--- config.mk ---
export PLATFORM = ihp-sg13g2
export DESIGN_NAME = pipe_carry_adder
export DESIGN_NICKNAME = d
export VERILOG_FILES = /design/src/rtl/pipe_carry_adder.sv
export SDC_FILE = /design/constraint.sdc
export NUM_CORES = 1
export LEC_CHECK = 0
export BUFFER_PORTS_ARGS = -buffer_cell sg13g2_buf_1
export CAP_MARGIN = 25
export CORE_MARGIN = 18
export CORE_UTILIZATION = 55
export CTS_BUF_LIST = sg13g2_buf_8
export DETAILED_ROUTE_END_ITERATION = 12
export MAX_ROUTING_LAYER = Metal4
export PLACE_DENSITY = 0.83
export SLEW_MARGIN = 20
export SYNTH_ARGS = -nofsm -noshare
export SYNTH_HDL_FRONTEND = slang
export SYNTH_SLANG_ARGS = --single-unit
--- constraint.sdc ---
create_clock -name clk -period 1.75 [get_ports clk]
set_clock_uncertainty 0.2 [all_clocks]
set_input_delay 0 -clock clk [delete_from_list [all_inputs] [get_ports clk]]
set_output_delay 0 -clock clk [all_outputs]
set_load 0.02 [all_outputs]
--- src/rtl/pipe_carry_adder.sv ---
// pipe_carry_adder: WIDTH-bit adder split into STAGES ripple slices with valid/ready handshakes.
// Optional unsigned saturation of the final result is enabled by defining PIPE_CARRY_ADDER_SAT_EN.
module pipe_carry_adder #(
   parameter int WIDTH  = 32,
   parameter int STAGES = 4
) (
   input  logic             clk,
   input  logic             rst,
   input  logic             in_valid,
   output logic             in_ready,
   input  logic [WIDTH-1:0] a,
   input  logic [WIDTH-1:0] b,
   input  logic             ci,
   output logic             out_valid,
   input  logic             out_ready,
   output logic [WIDTH-1:0] sum,
   output logic             co
);
   localparam int SW = WIDTH / STAGES;
   localparam int OD = (STAGES > 1) ? STAGES - 1 : 1;

   logic [STAGES-1:0] v_q, v_d, c_q, c_d, adv, uv, uc;
   logic [WIDTH-1:0]  s_q [STAGES];
   logic [WIDTH-1:0]  s_d [STAGES];
   logic [WIDTH-1:0]  us  [STAGES];
   logic [WIDTH-1:0]  sn  [STAGES];
   logic [WIDTH-1:0]  ua  [STAGES];
   logic [WIDTH-1:0]  ub  [STAGES];
   logic [SW:0]       t   [STAGES];
   logic [WIDTH-1:0]  a_q [OD];
   logic [WIDTH-1:0]  a_d [OD];
   logic [WIDTH-1:0]  b_q [OD];
   logic [WIDTH-1:0]  b_d [OD];

   // advance chain: a stage moves when it is empty or the stage after it moves
   always_comb begin
      adv = '0;
      adv[STAGES-1] = !v_q[STAGES-1] || out_ready;
      for (int i = STAGES - 2; i >= 0; i--) adv[i] = !v_q[i] || adv[i+1];
   end

   assign in_ready  = adv[0] && !rst;
   assign out_valid = v_q[STAGES-1];
   assign sum       = s_q[STAGES-1];
   assign co        = c_q[STAGES-1];

   // what each stage sees upstream; forwarded operands are pre-shifted so the live slice sits at bit 0
   always_comb begin
      uv[0] = in_valid;
      uc[0] = ci;
      us[0] = '0;
      ua[0] = a;
      ub[0] = b;
      for (int i = 1; i < STAGES; i++) begin
         uv[i] = v_q[i-1];
         uc[i] = c_q[i-1];
         us[i] = s_q[i-1];
         ua[i] = a_q[i-1];
         ub[i] = b_q[i-1];
      end
   end

   // slice adders; the last slice optionally clamps the whole sum on carry-out
   always_comb begin
      for (int i = 0; i < STAGES; i++) begin
         t[i] = {1'b0, ua[i][SW-1:0]} + {1'b0, ub[i][SW-1:0]} + {{SW{1'b0}}, uc[i]};
         sn[i] = us[i];
         sn[i][i*SW +: SW] = t[i][SW-1:0];
      end
`ifdef PIPE_CARRY_ADDER_SAT_EN
      if (t[STAGES-1][SW]) sn[STAGES-1] = '1;
`endif
   end

   // next state: advancing stages load from upstream, others hold
   always_comb begin
      v_d = v_q;
      c_d = c_q;
      s_d = s_q;
      a_d = a_q;
      b_d = b_q;
      for (int i = 0; i < STAGES; i++) begin
         if (adv[i]) begin
            v_d[i] = uv[i];
            c_d[i] = t[i][SW];
            s_d[i] = sn[i];
         end
      end
      for (int i = 0; i < STAGES - 1; i++) begin
         if (adv[i]) begin
            a_d[i] = ua[i] >> SW;
            b_d[i] = ub[i] >> SW;
         end
      end
   end

   // pipeline registers; reset discards everything in flight
   always_ff @(posedge clk) begin
      if (rst) begin
         v_q <= '0;
         c_q <= '0;
         s_q <= '{default: '0};
         a_q <= '{default: '0};
         b_q <= '{default: '0};
      end else begin
         v_q <= v_d;
         c_q <= c_d;
         s_q <= s_d;
         a_q <= a_d;
         b_q <= b_d;
      end
   end
endmodule

# Word-level counts from Yosys, hierarchy flattened
# Cells that the tools add are included.
word_totals:
  ff_bits: 184
  inputBits: 69
  output_inout_bits: 35
  word_cells: 36
op_classes:
  addsub: 8
  reduce_logical: 10
op_table:
  columns: ["operator", "count"]
  rows:
  - ["adder 8 x 8 -> 9 bit", 4]
  - ["adder 9 x 1 -> 9 bit", 4]
  - ["logical NOT 1 bit", 5]
  - ["logical OR 1 bit", 4]
  - ["logical AND 1 bit", 1]

# Logic depth before layout (Yosys ltp)
# Gate-level depths: netlist of run 1.
logic_depth:
  word_depth: 6
  ltp_mapped: 11
  ltp_nobuf: 7

# Least setup slack after synthesis of run 1
# Ideal clock, no wire load.
synth_timing:
  path_type: "flip-flop to flip-flop"
  start: "reg v_q[3]"
  end: "reg a_q[84] in the netlist's numbering"
  setup_time_ps: 126
  arrival_time_ps: 1123
  required_time_ps: 1424
  slack_ps: 301
  stages_incl_launch_ff: 12
  path_buffers: 5
  period_less_slack_ps: 1449
  cell_sequence: "dfrbpq_1 > nor2b_1 > buf_2 > nand2_1 > buf_2 > nor2_2 > nand2_1 > buf_1 > buf_2 > buf_4 > nand2_1 > a21oi_1"
synth_between:
  elab_chain_cells: 5
synth_lines:
  columns: ["item", "line_no", "text"]
  rows:
  - ["start: declaration", "22", "logic [STAGES-1:0] v_q, v_d, c_q, c_d, adv, uv, uc;"]
  - ["start signal: assignment", "106", "v_q <= v_d;"]
  - ["logical NOT 1 bit", "38", "adv[STAGES-1] = !v_q[STAGES-1] || out_ready;"]
  - ["logical OR 1 bit", "38", null]
  - ["logical OR 1 bit (3 in a row)", "39", "for (int i = STAGES - 2; i >= 0; i--) adv[i] = !v_q[i] || adv[i+1];"]
  - ["end signal: assignment", "103", "a_q <= '{default: '0};"]
  - ["end signal: assignment", "109", "a_q <= a_d;"]
  - ["end: declaration", "30", "logic [WIDTH-1:0] a_q [OD];"]
# Every way passes these cells.
# A chain may end at the register's enable or synchronous reset.

# Final worst setup path of run 1
layout_timing:
  start: "in b[2]"
  end: "reg c_q[0]"
layout_between:
  elab_chain_cells: 2
layout_lines:
  columns: ["item", "line_no", "text"]
  rows:
  - ["start: declaration", "12", "input logic [WIDTH-1:0] b,"]
  - ["adder 8 x 8 -> 9 bit", "66", "t[i] = {1'b0, ua[i][SW-1:0]} + {1'b0, ub[i][SW-1:0]} + {{SW{1'b0}}, uc[i]};"]
  - ["adder 9 x 1 -> 9 bit", "66", null]
  - ["end signal: assignment", "101", "c_q <= '0;"]
  - ["end signal: assignment", "107", "c_q <= c_d;"]
  - ["end: declaration", "22", null]
# Every way passes these cells.

==> flow_summary.yaml, run 1 <==
timing:
  slew-limit-headroom: 0.894
  period_share: 1.00
  fin_crit_ps: 1760
  tns_ps: -6.30
  fmax_ghz: 0.569
  hold_viol_final: 0
  timing.final.ws_setup_ps: -6.30
  setup_viol: 1
  drv_slew: 0
  drv_fanout: 1
  max_slew.worst_pin.slew_ps: 267
synthesis:
  synth_cell_types: 32
  ys_ff_latch: 184
  synthFlopType: "dfrbpq_1"
  syn_area_per_cell_sq_um: 15.6
  synth_seq_area_share: 0.540
  syn_area_sq_mm: 0.0167
  syn-instance-count: 1072
  yosysWarnings: 1
final_layout:
  final_cell_mix: "nand2_1, buf_1, a21oi_1"
  nets: 1557
  nFillCells: 1329
  final_common_cell: "nand2_1"
  final_util: 0.716
  num_antenna_cells: 0
  drive_above_1_share: 0.0442
  area_growth_pct: 26.9
  fin_area_sq_mm: 0.0212
worst_setup_path:
  startpoint: "b[2]"
  required_ps: 1730
  cpMaxStageDelayCell: "dlygate4sd3_1"
  rrSetupSlack_ps: 120
  crit_type: "primary input to flip-flop"
  cp-end-kind: "flip-flop"
  cp-start-kind: "primary input"
  critPathTopFamily: "buffers and inverters"
  cp_num_buf_inv: 4
  arrival_ps: 1740
  critPathMaxFanout: 5
  cpPeakStageDelay_ps: 380
  endpoint: "c_q[0]"
  cp.depth: 10
  critical_path.reg2reg.endpoint: "a_q[87]"
  r2r_cells: 8
  rr_startpoint: "v_q[3]"
  crit_chain: "dlygate4sd3_1, buf_1, nand3b_1, o21ai_1, buf_2, nor4_1, or3_1, o21ai_1, dlygate4sd3_1, a21oi_1"
clocking:
  numCtsBuffers: 49
  ctsHtreeMaxLevel: 5
  path_clk_slew_ps: 30
  clock-sinks: 184
  clock_latency_ps: 310
  clockBufferDepth: 3
  cts_root_buffer: "buf_8"
  cts_tree: "done"
drt:
  routedWlPerCell_microns: 20.9
  drcViolationCount: 0
  vias: 8001
  first_iter_violations: 368
  drt-vias-per-instance: 5.36
  drtPass1Iterations: 4
  postRouteAntennaNets: 0
  routed_wl_microns: 31200
placed_design:
  placed_area_sq_mm: 0.0187
  pre_cts_ws_ps: -150
  hpwl_microns: 22400
  portBuffers: 103
  gp_congestion: 0.639
grt:
  grt_use_total: 0.131
  grt_start_max_net_pins: 17
  grt_antenna_before_repair: 0
  grt_pass1_wl_microns: 50300
  grt_remaining_overflow: 0
  grt_pass1_vias: 8274
floorplanning:
  coreArea_sq_mm: 0.0296
  tapCellCount: 0
  rows: 45
  dieArea_sq_mm: 0.0442
  initial_utilization: 0.565
  dieHeight_microns: 210
  ios: 104
  die_w_microns: 210
power_and_ir_drop:
  power_density_mw_per_mm2: 468
  ir_worst_vdd_uv: 11800
  leakage_nw: 656
run_status:
  status: "finished with violations"
  violations: "max-fanout violations, negative setup slack"
run:
  maxCapViolations: 0
hold_path:
  min-delay-path-class: "primary input to flip-flop"
-- metal layers --
| metal | track usage | vias to the layer above | wire [microns] |
|---|---|---|---|
| Metal2 | 0.244 | 3526 | 16800 |
| Metal5 | - | - | 0 |
| Metal1 | - | 4286 | - |
| Metal4 | 0.00230 | 0 | 1040 |
| Metal3 | 0.142 | 189 | 13400 |
-- power breakdown --
part	internal (mW)	total [mW]	switching, mW
logic	0.305	0.629	0.324
clock network	2.06	3.26	1.20
registers	5.93	6.03	0.0923
total	8.30	9.92	1.61
-- repair_timing --
item | in CTS | in global routing
pin swaps | 1 | 3
hold buffers | 74 | 0
resized for setup | 2 | 3
hold endpoints to repair | 102 | 0
setup buffers | 1 | 8
endpoints found under the setup margin | 9 | 13
-- cell families after synthesis --
| kind of cell | share of synthesized area |
|---|---|
| other cells | 0.000435 |
| flops | 0.540 |
| mux | 0.00435 |
| buf+inv | 0.0552 |
| simple gates | 0.219 |
| xor+xnor | 0.0452 |
| compound gates | 0.136 |
-- per-stage QoR --
step	total power [mW]	hold slack [ps]	std cells
finish	9.92	32.6	1494
CTS	9.91	2.67	1486
floorplan	6.39	-96.7	1255
global placement	6.52	-28.6	1352
global route	10.2	22.1	1494
detailed placement	6.54	-28.2	1354
-- worst register-to-register path, stage by stage, from the launching register on --
cell	delay, ps
dfrbpq_1	200
nor2b_1	130
nand2_1	100
nor2_2	70
nand2_1	100
buf_1	170
nand2_1	80
a21oi_1	70
dlygate4sd3_1	380
-- cells in the mapped netlist, drive strengths merged, types with 6 or more instances --
| library cell | count | area share |
|---|---|---|
| nand2 | 341 | 0.15 |
| a21oi | 190 | 0.10 |
| dfrbpq | 184 | 0.54 |
| buf | 102 | 0.051 |
| nor2 | 54 | 0.024 |
| xnor2 | 41 | 0.036 |
| o21ai | 40 | 0.022 |
| nand3 | 15 | 0.0082 |
| inv | 14 | 0.0046 |
| nor3 | 14 | 0.0080 |
| xor2 | 11 | 0.0096 |
| and2 | 9 | 0.0049 |
| or3 | 9 | 0.0069 |
| or2 | 7 | 0.0038 |
| a21o | 6 | 0.0046 |
-- final cells by class --
type                       count  area (sq um)  share of cell area
sequential                   184          9010               0.426
multi-input combinational    771          6750               0.319
timing repair buffer         284          2800               0.132
tie                          184          1340              0.0631
clock buffer                  49          1160              0.0546
inverter                      14          76.2             0.00360
clock inverter                 8          43.5             0.00206
-- worst min-delay path by stage --
stage / cells past startpoint / from / to / slack (ps)
final: 5 / b[3] / s_q[100] / 30
after global routing: 4 / a[17] / a_q[73] / 20
after floorplan: 2 / in_valid / v_q[0] / -100
after detailed placement: 3 / b[20] / b_q[76] / -30
after CTS: 6 / a[6] / c_q[0] / 3
after global placement: 3 / b[13] / b_q[69] / -30
-- flip-flops by register name, indices dropped and copies added, names as in the netlist --
register  count
a_q          48
s_q          48
sum          32
b_q          48
v_q           4
c_q           4
Note: power is estimated with default switching activity, not from simulation.
==> inputs of run 2 (changes only) <==
--- a/config.mk
+++ b/config.mk
@@ -12,7 +12,7 @@
 export CTS_BUF_LIST = sg13g2_buf_8
 export DETAILED_ROUTE_END_ITERATION = 12
 export MAX_ROUTING_LAYER = Metal4
-export PLACE_DENSITY = 0.83
+export PLACE_DENSITY = 0.78
 export SLEW_MARGIN = 20
 export SYNTH_ARGS = -nofsm -noshare
 export SYNTH_HDL_FRONTEND = slang
==> flow_summary.yaml, run 2 (synthesized netlist as in run 1, its figures left out) <==
run_status:
  status: "finished with violations"
  violations: "max-fanout violations, negative setup slack"
power_and_ir_drop:
  leakage_nw: 648
  ir_worst_vdd_uv: 9660
  power_density_mw_per_mm2: 465
worst_setup_path:
  critPathTopFamily: "buffers and inverters"
  cp-start-kind: "primary input"
  critPathMaxFanout: 4
  cpPeakStageDelay_ps: 360
  cp_num_buf_inv: 3
  crit_type: "primary input to flip-flop"
  required_ps: 1740
  arrival_ps: 1750
  cp-end-kind: "flip-flop"
  crit_chain: "dlygate4sd3_1, buf_1, nor2_1, nor3_2, or3_1, a221oi_1, or3_1, dlygate4sd3_1, nand3_1, a21oi_1"
  cpMaxStageDelayCell: "dlygate4sd3_1"
floorplanning:
  ios: 104
  rows: 45
  initial_utilization: 0.565
  dieHeight_microns: 210
  die_w_microns: 210
  dieArea_sq_mm: 0.0442
  coreArea_sq_mm: 0.0296
  tapCellCount: 0
timing:
  drv_slew: 0
  hold-worst-slack_ps: 33.6
  setup_viol: 2
  slew-limit-headroom: 0.883
  fmax_ghz: 0.566
  timing.final.ws_setup_ps: -17.5
  tns_ps: -34.3
  period_share: 1.01
  max_slew.worst_pin.slew_ps: 294
  hold_viol_final: 0
  fin_crit_ps: 1770
  drv_fanout: 1
  rsz0062_at_grt: "yes"
grt:
  grt_start_max_net_pins: 17
  grt_pass1_vias: 8201
  grt_pass1_wl_microns: 48300
  grt_remaining_overflow: 0
  grt_use_total: 0.125
  grt_antenna_before_repair: 0
final_layout:
  final_common_cell: "nand2_1"
  nets: 1562
  nFillCells: 1340
  final_cell_mix: "nand2_1, buf_1, a21oi_1"
  num_antenna_cells: 0
  area_growth_pct: 27.7
  reg_top3: "a_q (48), b_q (48), s_q (48)"
  drive_above_1_share: 0.0494
  fin_area_sq_mm: 0.0213
drt:
  routedWlPerCell_microns: 20.0
  first_iter_violations: 342
  routed_wl_microns: 29900
  drt-vias-per-instance: 5.30
  vias: 7939
  postRouteAntennaNets: 0
  drtPass1Iterations: 4
  drcViolationCount: 0
clocking:
  clock-sinks: 184
  numCtsBuffers: 49
  cts_tree: "done"
  cts_root_buffer: "buf_8"
  clock_latency_ps: 310
  clockBufferDepth: 3
  path_clk_slew_ps: 30
  ctsHtreeMaxLevel: 5
placed_design:
  placed_area_sq_mm: 0.0187
  portBuffers: 103
  gp_congestion: 0.640
  pre_cts_ws_ps: 128
  hpwl_microns: 21700
hold_path:
  min-delay-path-class: "primary input to flip-flop"
run:
  maxCapViolations: 0
==> run 2: cell types whose count changed in the layout (fill, tap and decap cells not counted), sizes merged <==
cell	previous run	this run
dlygate4sd3	74	79
==> run 2: worst register-to-register path: stages (launching register included) <==
cell and delay [ps]:
dfrbpq_1 190, nor2b_1 160, nand2_2 120, nor2_2 110
nand2_1 110, buf_1 140, nand2_1 60, a21oi_1 60
dlygate4sd3_1 380
==> run 2: layout make-up <==
| class | instances | area [sq um] | share of cell area |
|---|---|---|---|
| Tie cell | 184 | 1340 | 0.0627 |
| Multi-Input combinational cell | 771 | 6780 | 0.318 |
| Clock inverter | 8 | 43.5 | 0.00204 |
| Timing Repair Buffer | 289 | 2900 | 0.136 |
| Inverter | 14 | 76.2 | 0.00358 |
| Sequential cell | 184 | 9010 | 0.423 |
| Clock buffer | 49 | 1160 | 0.0542 |
==> run 2: path summary, 6_finish.rpt <==
check	from	endpoint	slack (ps)	depth (start not counted)
max	a[0]	s_q[100]	-20	10
min	b[21]	b_q[77]	30	4
max reg2reg	v_q[3]	a_q[86]	110	8
min reg2reg	sum[20]	sum[20]	90	2
==> run 2: report_power, final <==
group          switching (mW)  internal, mW
registers              0.0897          5.93
logic                   0.320         0.311
clock network            1.19          2.06
==> run 2: metal layers <==
layer / global-route usage / vias to the layer above / wire length (microns)
Metal1: - / 4307 / -
Metal2: 0.229 / 3484 / 16000
Metal3: 0.142 / 148 / 13100
Metal4: 0 / 0 / 806
Metal5: - / - / 0
==> run 2: what timing repair did <==
item / CTS / global route
resized for setup: 0 / 6
endpoints found under the setup margin: 1 / 15
hold buffers: 80 / 0
cloned: 0 / 0
setup buffers: 1 / 11
endpoints found under the hold margin: 96 / 0
pin swaps: 1 / 11
==> run 2: stage by stage <==
stage | utilization | total power [mW] | instances
finish | 0.721 | 9.91 | 1499
global route | 0.721 | 10.2 | 1499
CTS | 0.718 | 9.92 | 1490
detailed placement | 0.633 | 6.54 | 1352
global placement | 0.633 | 6.52 | 1352
floorplan | - | 6.39 | 1255
==> inputs of run 3 (changes only) <==
--- a/config.mk
+++ b/config.mk
@@ -13,6 +13,7 @@
 export DETAILED_ROUTE_END_ITERATION = 12
 export MAX_ROUTING_LAYER = Metal4
 export PLACE_DENSITY = 0.78
+export REMOVE_ABC_BUFFERS = 1
 export SLEW_MARGIN = 20
 export SYNTH_ARGS = -nofsm -noshare
 export SYNTH_HDL_FRONTEND = slang
==> flow_summary.yaml, run 3 (synthesized netlist as in run 1, its figures left out) <==
drt:
  first_iter_violations: 449
  drcViolationCount: 0
  drt-vias-per-instance: 5.30
  routed_wl_microns: 30200
  routedWlPerCell_microns: 20.3
  vias: 7898
  postRouteAntennaNets: 0
  drtPass1Iterations: 4
power_and_ir_drop:
  power_density_mw_per_mm2: 466
  power_frac_clock: 0.328
  p_comb_frac: 0.063
  ir_worst_vdd_uv: 11300
  p_switching_mw: 1.58
  leakage_nw: 650
  netSwitchingFraction: 0.160
  p_total_mw: 9.89
  intPower_mw: 8.31
  power_frac_seq: 0.609
grt:
  grt_use_metal4: 0
  grt_pass1_vias: 7984
  gr-usage-metal2: 0.256
  grt_antenna_before_repair: 0
  grt_pass1_wl_microns: 48900
  grt_use_total: 0.127
  grt_start_max_net_pins: 17
  top_usage_layer: "Metal2"
  grt_remaining_overflow: 0
  grt_use_metal3: 0.125
clocking:
  clock_latency_ps: 310
  numCtsBuffers: 49
  cts_root_buffer: "buf_8"
  ctsHtreeMaxLevel: 5
  cts_tree: "done"
  clock-sinks: 184
  path_clk_slew_ps: 30
  clockBufferDepth: 3
timing:
  slew-limit-headroom: 0.881
  fin_crit_ps: 1700
  drv_slew: 0
  drv_fanout: 1
  hold_viol_final: 0
  period_share: 0.973
  hold-worst-slack_ps: 10.6
  fmax_ghz: 0.588
  setup_viol: 0
  max_slew.worst_pin.slew_ps: 297
floorplanning:
  initial_utilization: 0.565
  coreArea_sq_mm: 0.0296
  tapCellCount: 0
  die_w_microns: 210
  ios: 104
  rows: 45
  dieHeight_microns: 210
  dieArea_sq_mm: 0.0442
worst_setup_path:
  cpPeakStageDelay_ps: 390
  cp-end-kind: "flip-flop"
  critPathTopFamily: "buffers and inverters"
  rr_startpoint: "b_q[32]"
  arrival_ps: 1690
  cp-start-kind: "primary input"
  cp_num_buf_inv: 5
  critPathMaxFanout: 5
  startpoint: "b[2]"
  required_ps: 1730
  cpMaxStageDelayCell: "dlygate4sd3_1"
  cpMostUsedCell: "o21ai_1"
  crit_chain: "dlygate4sd3_1, buf_1, nand3b_1, o21ai_1, buf_2, buf_1, o21ai_1, o21ai_1, xnor2_1, dlygate4sd3_1, a21oi_1"
  crit_type: "primary input to flip-flop"
final_layout:
  reg_top3: "a_q (48), b_q (48), s_q (48)"
  num_antenna_cells: 0
  nets: 1554
  final_common_cell: "nand2_1"
  final_cells: 1491
  drive_above_1_share: 0.0496
  area_growth_pct: 27.1
  final_cell_mix: "nand2_1, a21oi_1, buf_1"
placed_design:
  dpl.cell_count: 1350
  gp_congestion: 0.665
  portBuffers: 103
  hpwl_microns: 22200
run_status:
  violations: "max-fanout violations"
  status: "finished with violations"
run:
  maxCapViolations: 0
hold_path:
  worstHoldStart: "a[4]"
  min-delay-path-class: "primary input to flip-flop"
run 3: timing repair:
action	4_1_cts	5_1_grt
endpoints found under the hold margin	90	0
gates resized for setup	0	9
hold buffers	76	0
setup buffers	0	10
endpoints found under the setup margin	0	19
run 3: metal layers:
metal,part of all wire,vias up,routed length (microns)
Metal1,-,4286,-
Metal2,0.59,3463,17800
Metal4,0.027,0,819
Metal5,0,-,0
Metal3,0.39,149,11700
run 3: final timing paths:
path         slack, ps  endpoint  cells past startpoint
min                 10  s_q[101]                      8
max                 50  s_q[102]                     11
min reg2reg         90    sum[1]                      2
max reg2reg        150   s_q[55]                      8
run 3: power by group through the flow:
stage / clock, mW / sequential, mW / combinational [mW]
3_5_place_dp: 0 / 6.07 / 0.462
6_report: 3.25 / 6.02 / 0.619
3_3_place_gp: 0 / 6.06 / 0.449
2_1_floorplan: 0 / 6.05 / 0.285
4_1_cts: 3.28 / 6.02 / 0.595
5_1_grt: 3.46 / 6.04 / 0.690
run 3: through the flow:
stage           util  worst slack [ps]  TNS, ps  instance area (sq um)
2_1_floorplan      -             -2790  -267520                  17200
3_3_place_gp   0.631               118        0                  18700
3_5_place_dp   0.631              75.0        0                  18700
4_1_cts        0.714              2.09        0                  21100
5_1_grt        0.717             -28.9    -43.5                  21200
6_report       0.717              48.1        0                  21200
run 3: worst reg2reg max path, stage delays in order (launching register included):
cell	delay [ps]
dfrbpq_1	200
o21ai_1	130
a21o_1	150
a221oi_1	110
buf_8	120
o21ai_1	100
nand4_1	230
and3_1	150
nor3_1	90
run 3: final cells by class:
type,instances,area (sq um)
tie,184,1340
fill,1350,8360
multi-input combinational,771,6770
timing repair buffer,281,2800
sequential,184,9010
clock buffer,49,1160
inverter,14,76.2
clock inverter,8,43.5
